[src/rtl/vga_draw_arbiter.sv]
// Round-robin arbiter that rasterises one BOX_W x BOX_H box per grant into a VGA pixel port.
// Optional macro DRAW_ARB_RESET_PRIORITY_EN gives requester 0 absolute priority.
module vga_draw_arbiter #(
  parameter int BOX_W = 4,
  parameter int BOX_H = 4
) (
  input  logic        clk,
  input  logic        resetn,
  input  logic [2:0]  req,
  input  logic [23:0] req_x,
  input  logic [20:0] req_y,
  input  logic [8:0]  req_colour,
  output logic [2:0]  grant,
  output logic [2:0]  done,
  output logic        busy,
  output logic [7:0]  x,
  output logic [6:0]  y,
  output logic [2:0]  colour,
  output logic        plot
);

  typedef enum logic [1:0] {IDLE, LATCH, DRAW, DONE} state_t;

  localparam logic [3:0] CX_LAST = 4'(BOX_W - 1);
  localparam logic [3:0] CY_LAST = 4'(BOX_H - 1);

  state_t     r_state;
  state_t     w_state_nxt;
  logic [1:0] r_last;
  logic [1:0] r_winner;
  logic [1:0] w_pick;
  logic [7:0] r_ox;
  logic [6:0] r_oy;
  logic [2:0] r_col;
  logic [3:0] r_cx;
  logic [3:0] r_cy;
  logic       w_row_end;
  logic       w_box_end;
  logic [7:0] w_sel_x;
  logic [6:0] w_sel_y;
  logic [2:0] w_sel_c;

`ifdef DRAW_ARB_RESET_PRIORITY_EN
  // Board reset always wins; the two players alternate among themselves.
  function automatic logic [1:0] pick_winner(input logic [2:0] r, input logic [1:0] last);
    if (r[0]) return 2'd0;
    if (r[1] && r[2]) return (last == 2'd1) ? 2'd2 : 2'd1;
    return r[1] ? 2'd1 : 2'd2;
  endfunction
`else
  function automatic logic [1:0] pick_winner(input logic [2:0] r, input logic [1:0] last);
    logic [1:0] pick;
    logic       found;
    pick  = last;
    found = 1'b0;
    for (int i = 1; i <= 3; i++) begin
      int k;
      k = (int'(last) + i) % 3;
      if (!found && r[k]) begin
        pick  = 2'(k);
        found = 1'b1;
      end
    end
    return pick;
  endfunction
`endif

  assign w_pick    = pick_winner(req, r_last);
  assign w_row_end = (r_cx == CX_LAST);
  assign w_box_end = w_row_end && (r_cy == CY_LAST);

  always_comb begin
    w_sel_x = req_x[7:0];
    w_sel_y = req_y[6:0];
    w_sel_c = req_colour[2:0];
    case (r_winner)
      2'd1: begin
        w_sel_x = req_x[15:8];
        w_sel_y = req_y[13:7];
        w_sel_c = req_colour[5:3];
      end
      2'd2: begin
        w_sel_x = req_x[23:16];
        w_sel_y = req_y[20:14];
        w_sel_c = req_colour[8:6];
      end
      default: ;
    endcase
  end

  always_comb begin
    w_state_nxt = r_state;
    case (r_state)
      IDLE:    if (|req) w_state_nxt = LATCH;
      LATCH:   w_state_nxt = DRAW;
      DRAW:    if (w_box_end) w_state_nxt = DONE;
      DONE:    w_state_nxt = IDLE;
      default: w_state_nxt = IDLE;
    endcase
  end

  always_ff @(posedge clk or negedge resetn) begin
    if (!resetn) begin
      r_state <= IDLE;
    end else begin
      r_state <= w_state_nxt;
    end
  end

  // Pixel outputs are registered so that x/y always equal origin + (cx, cy) while plot is high.
  always_ff @(posedge clk or negedge resetn) begin
    if (!resetn) begin
      grant    <= 3'b000;
      done     <= 3'b000;
      busy     <= 1'b0;
      plot     <= 1'b0;
      x        <= 8'd0;
      y        <= 7'd0;
      colour   <= 3'd0;
      r_cx     <= 4'd0;
      r_cy     <= 4'd0;
      r_last   <= 2'd2;
      r_winner <= 2'd0;
      r_ox     <= 8'd0;
      r_oy     <= 7'd0;
      r_col    <= 3'd0;
    end else begin
      case (r_state)
        IDLE: begin
          if (|req) begin
            r_winner <= w_pick;
            grant    <= 3'b001 << w_pick;
            busy     <= 1'b1;
          end
        end
        LATCH: begin
          r_ox   <= w_sel_x;
          r_oy   <= w_sel_y;
          r_col  <= w_sel_c;
          r_cx   <= 4'd0;
          r_cy   <= 4'd0;
          x      <= w_sel_x;
          y      <= w_sel_y;
          colour <= w_sel_c;
          plot   <= 1'b1;
        end
        DRAW: begin
          if (w_box_end) begin
            plot <= 1'b0;
            done <= 3'b001 << r_winner;
          end else if (w_row_end) begin
            r_cx <= 4'd0;
            r_cy <= r_cy + 4'd1;
            x    <= r_ox;
            y    <= r_oy + {3'b000, r_cy} + 7'd1;
          end else begin
            r_cx <= r_cx + 4'd1;
            x    <= r_ox + {4'b0000, r_cx} + 8'd1;
          end
        end
        DONE: begin
          done   <= 3'b000;
          grant  <= 3'b000;
          busy   <= 1'b0;
          r_last <= r_winner;
        end
        default: ;
      endcase
    end
  end

endmodule
[config.mk]
export PLATFORM = asap7
export DESIGN_NAME = vga_draw_arbiter
export DESIGN_NICKNAME = d
export VERILOG_FILES = /design/src/rtl/vga_draw_arbiter.sv
export SDC_FILE = /design/constraint.sdc
export NUM_CORES = 1
export LEC_CHECK = 0
export ABC_AREA = 0
export BUFFER_PORTS_ARGS = -buffer_cell BUFx2_ASAP7_75t_R
export CORE_UTILIZATION = 37
export CORNER = BC
export DETAILED_ROUTE_END_ITERATION = 16
export SLEW_MARGIN = 20
export SYNTH_ARGS = -nofsm -noshare
export SYNTH_HDL_FRONTEND = slang
export SYNTH_SLANG_ARGS = --single-unit
[constraint.sdc]
# times in ps, capacitances in fF
create_clock -name clk -period 280 [get_ports clk]
set_input_delay 56 -clock clk [delete_from_list [all_inputs] [get_ports clk]]
set_output_delay 56 -clock clk [all_outputs]
set_load 2 [all_outputs]
## Word-level counts from Yosys, hierarchy flattened

Cells that the tools add are included.

| cells by class | value |
|---|---|
| add/subtract/negate cells | 9 |
| div/mod/pow operators | 3 |
| order comparisons | 3 |
| equality and inequality tests | 11 |
| shift-type cells | 2 |
| muxes and demuxes | 40 |
| reduce and logical (&&, ||, !) cells | 17 |

Operators by type and width:

| cell | count |
|---|---|
| $lt A32 B4 Y1 const B | 3 |
| $mod A32 B3 Y32 const B | 3 |
| $pmux W8 S2 | 2 |
| $pmux W7 S2 | 2 |
| $pmux W3 S2 | 3 |
| $mux W4 | 4 |
| $mux W8 | 2 |
| $pmux W4 S2 | 2 |
| $mux W7 | 2 |
| $reduce_and A2 Y1 | 6 |
| $mux W1 | 10 |
| $mux W2 | 5 |
| $add A4 B1 Y4 const B | 2 |
| $add A8 B1 Y8 const B | 1 |
| $add A8 B4 Y8 | 1 |
| $eq A4 B2 Y1 const B | 2 |
| $ne A2 B2 Y1 const B | 4 |
| $pmux W2 S4 | 1 |
| $add A7 B1 Y7 const B | 1 |
| $add A7 B4 Y7 | 1 |
| $add A2 B2 Y3 const B | 2 |
| $bmux W1 S2 | 3 |
| $eq A2 B2 Y1 const B | 3 |
| $mux W3 | 2 |
| 10 further kinds | 18 |

| storage, ports and cells | value |
|---|---|
| bits in registers | 55 |
| input port bits | 59 |
| output and inout port bits | 26 |
| word-level logic and storage cells | 99 |

## Depth between registers and ports, before layout

Gate-level depths: netlist of the first run.

| depth | value |
|---|---|
| depth in word-level cells | 15 |
| gate-level depth with buffers | 9 |
| gate-level depth less buffers | 8 |

## Least setup slack after synthesis of the first run

No wires, ideal clock.

| path | value |
|---|---|
| path type | flip-flop to flip-flop |
| from | register r_cx[0] |
| to | register x[6] |
| setup time | 15.5 ps |
| data arrival time | 205.9 ps |
| data required time | 264.5 ps |
| setup slack | 58.6 ps |
| stages on the path, launching flop included | 10 |
| path buffers | 1 |
| clock period less this slack | 221.4 ps |
| path through | DFFASRHQNx1 > BUFx6f > NAND2x1 > FAx1 > MAJx2 > AND2x2 > OR4x1 > XNOR2x2 > OA211x2 > AOI21x1 |

| between the ends | value |
|---|---|
| cells in the longest elaborated chain, start to end | 5 |
| elaborated cells on any way between the ends | 9 |
| classes of those cells | add/sub: 2; eq/ne: 2; mux: 3; reduce/logical: 2 |

RTL lines:

| what | line | source |
|---|---|---|
| start: declaration | 35 | `logic [3:0] r_cx;` |
| start signal: assignment | 157 | `r_cx <= r_cx + 4'd1;` |
| $add A8 B4 Y8 | 158 | `x <= r_ox + {4'b0000, r_cx} + 8'd1;` |
| $add A8 B1 Y8 | 158 |  |
| $mux W8 | 151 | `end else if (w_row_end) begin` |
| $mux W8 | 148 | `if (w_box_end) begin` |
| $pmux W8 S2 | 128 | `case (r_state)` |
| end signal: assignment | 142 | `x <= w_sel_x;` |
| end signal: assignment | 154 | `x <= r_ox;` |
| end signal: assignment | 158 |  |
| end: declaration | 16 | `output logic [7:0] x,` |

Several ways; a longest one is shown, not always the timed one. The select of a mux whose other input is x is not followed.
A chain may end at the register's enable or synchronous reset.

## Final worst setup path of the first run

Ends and elaborated chain as after synthesis.

==> results of run 1 <==
-- Yosys cell counts --
cell,number,share of area [%]
XNOR2x1,1,0.32
AO221x1,3,0.81
MAJx2,4,0.97
OR2x4,2,0.43
XOR2x2,5,1.5
BUFx2,21,2.8
AO22x1,2,0.49
OA211x2,27,5.8
FAx1,3,1.1
TIEHIx1,1,0.081
OR2x2,8,1.3
DFFASRHQNx1,55,39
OR5x1,1,0.22
OA21x2,11,2.1
AND2x2,34,5.5
AOI21x1,17,3.7
NAND2x1,29,4.7
AND5x1,1,0.22
BUFx6f,3,0.81
NAND3x1,2,0.59
AO32x1,9,1.9
OAI21x1,15,3.2
AO21x1,51,8.3
INVx1,56,4.5
OAI22x1,1,0.27
AND3x1,5,0.81
OR3x1,11,1.8
XOR2x1,1,0.32
OR4x1,2,0.38
XNOR2x2,6,1.8
BUFx3,2,0.32
AND3x2,1,0.19
AO222x2,1,0.32
NOR3x1,1,0.30
OA22x2,1,0.27
NOR2x1,20,3.2
-- area by class of cell --
cell class              count  area (µm²)
clock buffers               7       0.919
multi-input cells         275        28.5
flip-flops and latches     55        20.8
fillers                   760        78.4
repair buffers             93        6.97
tie cells                  55        2.41
inverters                  56        2.45
well taps                  88        2.57
-- cell families (layout without fill, tap and decap cells) --
kind of cell,Yosys count,count (layout)
AO/OA/AOI/OAI,138,138
buffers and inverters,82,156
AND/OR/NAND/NOR,117,117
XOR/XNOR,13,13
flip-flops,55,55
adder cells (fa/ha/maj),7,7
other,1,55
-- final timing paths --
kind | cells past startpoint | slack (ps) | endpoint
max | 8 | 29 | x[6]
max in group asynchronous | 2 | 193 | r_ox[2]
min reg2reg | 1 | 38 | colour[0]
max reg2reg | 8 | 29 | x[6]
min | 1 | 24 | y[2]
min in group clk | 1 | 38 | colour[0]
-- layer usage --
layer	part of all wire [%]	global-route usage, %	vias up
M7	0	0	-
M6	0	0	0
M5	3.3	1.82	0
M4	10	2.67	49
M3	46	13.8	246
M2	40	17.7	2205
M1	-	-	1576
-- worst register-to-register path, delay by kind of cell, from the launching register on --
kind | cells | stage delay, ps
xor+xnor | 1 | 19
flops | 1 | 69
fa+ha+maj | 2 | 50
simple gates | 3 | 70
compound gates | 2 | 32
-- through the flow --
step / setup slack (ps) / utilization (%) / instances / total power [mW] / hold slack (ps)
finish: 28.8 / 45.2 / 629 / 2.12 / 24.4
global route: 23.4 / 45.2 / 629 / 2.21 / 28.2
CTS: 31.0 / 45.2 / 629 / 2.13 / 28.6
detailed placement: 33.5 / 44.6 / 622 / 1.96 / 38.1
global placement: 35.6 / 44.6 / 622 / 1.95 / 38.1
floorplan: 58.6 / - / 467 / 1.78 / 30.2
-- state kept, by name, summed over array words and instances (netlist names) --
signal	flops
busy	1
colour	3
done	3
grant	3
plot	1
r_cx	4
r_cy	4
r_last	2
r_ox	8
r_oy	7
r_state	2
r_winner	2
x	8
y	7
-- power by group through the flow --
stage	Clock [mW]	Sequential [mW]	Combinational, mW
floorplan	0	0.571	1.20
global placement	0	0.611	1.34
detailed placement	0	0.613	1.35
CTS	0.177	0.604	1.35
global route	0.184	0.615	1.41
finish	0.175	0.604	1.34
-- placed cells by master, fill, tap and decap left out, types with 6 or more instances in the layout --
cell | synthesis | final
AND2x2 | 34 | 34
AOI21x1 | 17 | 17
OAI21x1 | 15 | 15
OA211x2 | 27 | 27
OR3x1 | 11 | 11
AO32x1 | 9 | 9
TIEHIx1 | 1 | 55
BUFx3 | 2 | 8
INVx1 | 56 | 56
AO21x1 | 51 | 51
DFFASRHQNx1 | 55 | 55
BUFx2 | 21 | 84
OR2x2 | 8 | 8
XNOR2x2 | 6 | 6
NAND2x1 | 29 | 29
NOR2x1 | 20 | 20
OA21x2 | 11 | 11
==> flow_metrics.py, run 1 <==
metrics = {
    "power": {
        "pwr-share-clk_pct": 8.2,
        "p_sw_share_pct": 42.0,
        "netSwitchingPower_mw": 0.890,
        "power_frac_comb_pct": 63.3,
        "ir_worst_vdd_mv": 6.56,
        "p_leak_nw": 32.6,
        "powerDensity_nw_per_um2": 32800,
        "intPower_mw": 1.23,
        "p_seq_share_pct": 28.5,
    },
    "routing": {
        "first_pass_iters": 3,
        "drtIter0Drc": 77,
        "ant_nets": 0,
        "wl_per_cell_um": 1.80,
        "route.m4.wl_um": 113,
        "drt-vias-per-instance": 6.48,
        "m2_length_um": 456,
        "wirelength_mm": 1.13,
        "drc": 0,
        "via_count": 4076,
        "m3WireLength_um": 524,
    },
    "timing": {
        "drv_slew": 0,
        "worstMarginPinSlew_ps": 121,
        "fin_setup_tns_ps": 0,
        "skew_ps": 3.28,
        "hold_viol": 0,
        "slew_headroom_pct": 62.1,
        "fmaxAchievable_mhz": 3980,
        "setup_viol": 0,
        "finalCritPeriodShare_pct": 89.7,
        "period_needed_ps": 251,
        "rsz0062_at_grt": "false",
    },
    "placed_design": {
        "placed_cell_area_um2": 63.8,
        "dp_hpwl_um": 898,
        "io_buffers": 84,
        "gp_congestion": 0.526,
    },
    "hold_path": {
        "min_path_type": "in2async",
    },
    "floorplanning": {
        "die_area_um2": 198,
        "die_h_um": 14.1,
        "std_cell_rows": 44,
        "die_w_um": 14.1,
        "initial_core_util_pct": 37.8,
        "ios": 85,
        "core_area_um2": 143,
    },
    "logic_synthesis": {
        "synth_seq_cells": 55,
        "syn-mean-instance-area_um2": 0.131,
        "synth_comb_area_leader": "compound AO/OA/AOI/OAI gates",
        "synth_compound_area_share_pct": 27.2,
        "synth-simple-area-share_pct": 19.6,
        "synthCells": 413,
        "syn_area_um2": 54.0,
        "synthXorXnorAreaFrac_pct": 3.91,
        "synth_fa_ha_area_share_pct": 2.10,
        "ys.warnings.count": 1,
        "ys_types": 36,
        "yosysSeqAreaShare_pct": 38.6,
    },
    "clock_tree": {
        "clock_path_buffers": 2,
        "cts_tree": "built",
        "h-tree-depth": 2,
        "cts_made_buffers": 5,
        "postCtsResizedCells": 0,
        "path_clk_slew_ps": 22,
        "ctsHoldBuffers": 0,
        "clock-sinks": 55,
        "postCtsSetupRepairBufs": 0,
        "cts-root-buf": "BUFx4",
        "clk_latency_ps": 45,
    },
    "cells_and_area": {
        "nets": 603,
        "areaGrowthSynthToFinish_pct": 19.8,
        "antenna_cells": 0,
        "drive_gt1_share_pct": 37.0,
        "final_area_um2": 64.7,
    },
    "critical_path": {
        "cp-end-kind": "register",
        "path_delay_family": "simple AND/OR/NAND/NOR gates",
        "r2r-start": "r_cx[0]",
        "start_kind": "register",
        "worst-endpoint-arrival_ps": 283,
        "worstPathRequired_ps": 312,
        "critPathBufInv": 0,
        "crit_fanout": 10,
        "cp-startpoint": "r_cx[0]",
        "path_class": "reg2reg",
        "path_cells": "NAND2x1 -> FAx1 -> MAJx2 -> AND2x2 -> OR4x1 -> XNOR2x2 -> OA211x2 -> AOI21x1",
        "max_stage_delay_ps": 69,
        "slowest_stage": "DFFASRHQNx1",
    },
    "grt": {
        "grt.total_usage_pct": 7.34,
        "overflow": 0,
        "grt_max_degree": 34,
        "grt_pass1_wl_mm": 1.88,
        "grt_pass1_vias": 3840,
    },
    "job": {
        "maxCapViolations": 0,
    },
    "status": {
        "status": "finished, final reports clean",
    },
}
Note: power is estimated with default switching activity, not from simulation.
==> run 2: changes to the inputs <==
--- a/config.mk
+++ b/config.mk
@@ -10,7 +10,7 @@
 export CORE_UTILIZATION = 37
 export CORNER = BC
 export DETAILED_ROUTE_END_ITERATION = 16
-export SLEW_MARGIN = 20
+export REMOVE_ABC_BUFFERS = 1
 export SYNTH_ARGS = -nofsm -noshare
 export SYNTH_HDL_FRONTEND = slang
 export SYNTH_SLANG_ARGS = --single-unit
==> run 2 against run 1 <==
Clock skew up 0.72 ps. Die area unchanged. Clock power fell by 6%. Critical endpoint is now y[4].
==> flow_metrics.py, run 2 (synthesis gave the netlist of run 1 again) <==
metrics = {
    "status": {
        "status": "finished, final reports clean",
    },
    "routing": {
        "route.m4.wl_um": 119,
        "drt-vias-per-instance": 6.43,
        "wl_per_cell_um": 1.85,
        "ant_nets": 0,
        "via_count": 4065,
        "first_pass_iters": 2,
        "top_layer_used": "M5",
        "wirelength_mm": 1.17,
        "m3WireLength_um": 557,
        "drc": 0,
        "m2_length_um": 448,
        "drtIter0Drc": 75,
    },
    "power": {
        "p_sw_share_pct": 42.6,
        "pwr-share-clk_pct": 7.8,
        "p_seq_share_pct": 28.2,
        "intPower_mw": 1.21,
        "powerDensity_nw_per_um2": 32700,
        "netSwitchingPower_mw": 0.902,
        "power_frac_comb_pct": 64.0,
        "p_leak_nw": 32.6,
        "ir_worst_vdd_mv": 7.17,
        "finalPower_mw": 2.12,
    },
    "critical_path": {
        "cp-startpoint": "r_cx[0]",
        "worst-endpoint-arrival_ps": 283,
        "crit_top_cell": "NOR2x1",
        "worstPathRequired_ps": 314,
        "max_stage_delay_ps": 69,
        "r2r-start": "r_cx[0]",
        "reg2regPathDepth": 6,
        "crit_fanout": 11,
        "path_class": "reg2reg",
        "r2r_end": "y[4]",
        "rrSetupSlack_ps": 31,
        "start_kind": "register",
        "path_cells": "NOR2x1 -> AND3x2 -> OA211x2 -> NOR2x1 -> AO32x1 -> AO21x1",
        "cp-end-kind": "register",
        "slowest_stage": "DFFASRHQNx1",
        "endpoint": "y[4]",
    },
    "cells_and_area": {
        "final_common_cell": "BUFx2",
        "antenna_cells": 0,
        "fillCellCount": 796,
        "drive_gt1_share_pct": 37.3,
        "final_cell_mix": "BUFx2, INVx1, DFFASRHQNx1, TIEHIx1, AO21x1",
        "reg_top3": "r_ox x8, x x8",
        "final_area_um2": 64.8,
        "areaGrowthSynthToFinish_pct": 19.9,
        "nets": 605,
        "regArea_um2": 20.8,
        "multi_input_area_um2": 28.5,
    },
    "placed_design": {
        "dp_hpwl_um": 894,
        "gp_congestion": 0.535,
        "placed_cell_area_um2": 63.9,
        "io_buffers": 84,
        "pre_cts_slack_ps": 33.3,
    },
    "timing": {
        "hold_ws_ps": 19.8,
        "period_needed_ps": 249,
        "fin_setup_tns_ps": 0,
        "worstMarginPinSlew_ps": 117,
        "finalCritPeriodShare_pct": 89.1,
        "setup_viol": 0,
        "slew_headroom_pct": 63.5,
        "rsz0062_at_grt": "false",
        "fin_ws_ps": 30.6,
        "hold_viol": 0,
        "skew_ps": 4.00,
        "fmaxAchievable_mhz": 4010,
        "drv_slew": 0,
    },
    "job": {
        "maxCapViolations": 0,
    },
    "hold_path": {
        "min_path_type": "in2async",
    },
    "clock_tree": {
        "path_clk_slew_ps": 22,
        "postCtsSetupRepairBufs": 0,
        "cts_tree": "built",
        "ctsHoldBuffers": 0,
        "cts_made_buffers": 5,
        "clock_path_buffers": 2,
        "postCtsResizedCells": 0,
        "cts-root-buf": "BUFx4",
        "clk_latency_ps": 46,
        "h-tree-depth": 2,
        "clock-sinks": 55,
    },
    "floorplanning": {
        "initial_core_util_pct": 37.8,
        "core_area_um2": 143,
        "ios": 85,
        "std_cell_rows": 44,
        "die_h_um": 14.1,
        "die_w_um": 14.1,
        "die_area_um2": 198,
    },
    "grt": {
        "grt_max_degree": 36,
        "grt_pass1_vias": 3957,
        "overflow": 0,
        "grt_pass1_wl_mm": 1.89,
        "grt.total_usage_pct": 7.48,
    },
}
run 2: metal layers:
metal / GRT usage [%] / vias up
M2: 16.2 / 2238
M6: 0 / 0
M1: - / 1581
M5: 2.24 / 0
M4: 3.38 / 43
M3: 14.8 / 203
M7: 0 / -
run 2: final cells by class:
type	count	area share, %
tap	88	3.96
tie	55	3.71
inverter	56	3.78
multi-input combinational	275	44.1
timing repair buffer	95	10.9
clock inverter	2	0.270
sequential	55	32.2
clock buffer	6	1.06
run 2: critical path: cells and delay by family (launching register included):
family,cells,cell delay (ps)
flip-flops,1,69
AO/OA/AOI/OAI,3,80
AND/OR/NAND/NOR,3,87
run 2: power groups by stage:
stage	Sequential (mW)	Combinational, mW	Clock (mW)
after floorplan	0.660	1.06	0
after global placement	0.603	1.35	0
after detailed placement	0.606	1.36	0
after CTS	0.597	1.37	0.168
after global routing	0.607	1.43	0.175
final	0.596	1.36	0.165
run 2: stage by stage:
stage	util, %	instances
5_1_grt	45.3	632
3_5_place_dp	44.7	624
3_3_place_gp	44.7	624
4_1_cts	45.3	632
2_1_floorplan	-	441
6_report	45.3	632
run 2: worst min-delay path by stage:
stage / slack (ps) / endpoint / depth (start not counted)
5_1_grt: 19 / r_ox[7] / 1
4_1_cts: 20 / r_ox[7] / 1
3_3_place_gp: 38 / colour[0] / 1
2_1_floorplan: 30 / r_last[1] / 0
3_5_place_dp: 38 / colour[2] / 1
6_report: 20 / r_ox[7] / 1
==> run 3: changes to the inputs <==
--- a/config.mk
+++ b/config.mk
@@ -10,6 +10,8 @@
 export CORE_UTILIZATION = 37
 export CORNER = BC
 export DETAILED_ROUTE_END_ITERATION = 16
+export GPL_ROUTABILITY_DRIVEN = 0
+export PLACE_DENSITY_LB_ADDON = 0.12
 export REMOVE_ABC_BUFFERS = 1
 export SYNTH_ARGS = -nofsm -noshare
 export SYNTH_HDL_FRONTEND = slang
==> run 3 against run 2 <==
Non-clock buffer count rose by 1. Combinational power barely moved. Final cell count rose by 0.16%. Sequential power fell by 1%. Design area rose by 0.43%. Routed wire length rose by 1.2%. Clock skew rose by 0.42 ps. Largest power group unchanged. Power rose by 1.1%. Setup slack got worse by 1.1 ps.
==> flow_metrics.py, run 3 (synthesis gave the netlist of run 1 again) <==
metrics = {
    "status": {
        "status": "finished, final reports clean",
    },
    "placed_design": {
        "placed_cell_area_um2": 64.0,
        "io_buffers": 84,
        "dp_hpwl_um": 899,
        "pre_cts_slack_ps": 33.6,
        "dp_cells": 625,
    },
    "power": {
        "p_leak_nw": 33.0,
        "powerDensity_nw_per_um2": 32900,
        "ir_worst_vdd_mv": 5.98,
    },
    "timing": {
        "setup_viol": 0,
        "finalCritPeriodShare_pct": 89.4,
        "fin_ws_ps": 29.5,
        "drv_slew": 0,
        "rsz0062_at_grt": "false",
        "worstMarginPinSlew_ps": 116,
        "skew_ps": 4.42,
        "slew_headroom_pct": 63.6,
        "period_needed_ps": 250,
        "fin_setup_tns_ps": 0,
        "fmaxAchievable_mhz": 3990,
        "hold_viol": 0,
    },
    "cells_and_area": {
        "fin_cells": 633,
        "antenna_cells": 0,
        "reg_top3": "r_ox x8, x x8",
        "drive_gt1_share_pct": 37.4,
        "final_cell_mix": "BUFx2, INVx1, DFFASRHQNx1, TIEHIx1, AO21x1",
        "regArea_um2": 20.8,
        "nets": 606,
        "final_area_um2": 65.0,
        "fillCellCount": 764,
        "multi_input_area_um2": 28.5,
        "final_common_cell": "BUFx2",
        "areaGrowthSynthToFinish_pct": 20.4,
    },
    "grt": {
        "grt_pass1_wl_mm": 1.90,
        "grt_pass1_vias": 3985,
        "overflow": 0,
        "grt.total_usage_pct": 7.46,
        "grt_max_degree": 37,
    },
    "critical_path": {
        "crit_fanout": 10,
        "start_kind": "register",
        "reg2regPathDepth": 8,
        "path_class": "reg2reg",
        "cp-end-kind": "register",
        "worstPathRequired_ps": 312,
        "worst-endpoint-arrival_ps": 283,
    },
    "clock_tree": {
        "clock-sinks": 55,
        "postCtsResizedCells": 0,
        "h-tree-depth": 2,
        "clock_path_buffers": 2,
        "clk_latency_ps": 46,
        "cts_made_buffers": 5,
        "postCtsSetupRepairBufs": 0,
        "path_clk_slew_ps": 22,
        "cts-root-buf": "BUFx4",
        "ctsHoldBuffers": 0,
        "cts_tree": "built",
    },
    "floorplanning": {
        "core_area_um2": 143,
        "die_h_um": 14.1,
        "die_w_um": 14.1,
        "die_area_um2": 198,
        "std_cell_rows": 44,
        "ios": 85,
        "initial_core_util_pct": 37.8,
    },
    "routing": {
        "drc": 0,
        "m3WireLength_um": 589,
        "m2_length_um": 447,
        "ant_nets": 0,
        "route.m4.wl_um": 99,
        "drt-vias-per-instance": 6.48,
        "via_count": 4104,
        "first_pass_iters": 2,
        "drtIter0Drc": 102,
        "wl_per_cell_um": 1.87,
        "wirelength_mm": 1.18,
    },
    "job": {
        "maxCapViolations": 0,
    },
    "hold_path": {
        "min_path_type": "in2async",
    },
}
run 3: area by class of cell:
class                           count  share of cell area [%]
Tap cell                           88                    3.95
Inverter                           56                    3.77
Clock buffer                        7                    1.41
Sequential cell                    55                    32.1
Timing Repair Buffer               96                    11.1
Clock inverter                      1                   0.112
Multi-Input combinational cell    275                    43.9
Tie cell                           55                    3.70
run 3: layer usage:
metal	GRT usage (%)	vias up	share of wire [%]
M7	0	-	0
M6	0	0	0
M5	2.28	0	3.8
M4	2.97	44	8.4
M3	15.5	185	50
M2	15.7	2291	38
M1	-	1584	-
run 3: power by group:
part           internal [mW]  switching (mW)  total [mW]
registers              0.472           0.119       0.590
logic                  0.685           0.684        1.37
clock network         0.0853          0.0964       0.182
total                   1.24           0.899        2.14
run 3: path summary, 6_finish.rpt:
path | slack [ps] | start | endpoint
min reg2reg | 39 | colour[2] | colour[2]
max in group asynchronous | 190 | resetn | y[0]
min in group clk | 39 | colour[2] | colour[2]
min | 23 | resetn | x[7]
max reg2reg | 30 | r_cx[0] | x[6]
max | 30 | r_cx[0] | x[6]
run 3: worst max-delay path, stage by stage (launching register included):
cell	delay [ps]
DFFASRHQNx1	69
NAND2x1	27
FAx1	25
MAJx2	25
AND2x2	15
OR4x1	27
XNOR2x2	18
OA211x2	22
AOI21x1	9
run 3: per-stage QoR:
step           util (%)  hold slack [ps]  total power, mW
5_1_grt            45.5             24.1             2.23
6_report           45.5             23.1             2.14
2_1_floorplan         -             30.2             1.72
4_1_cts            45.5             25.3             2.16
3_5_place_dp       44.8             38.1             1.98
3_3_place_gp       44.8             38.0             1.97
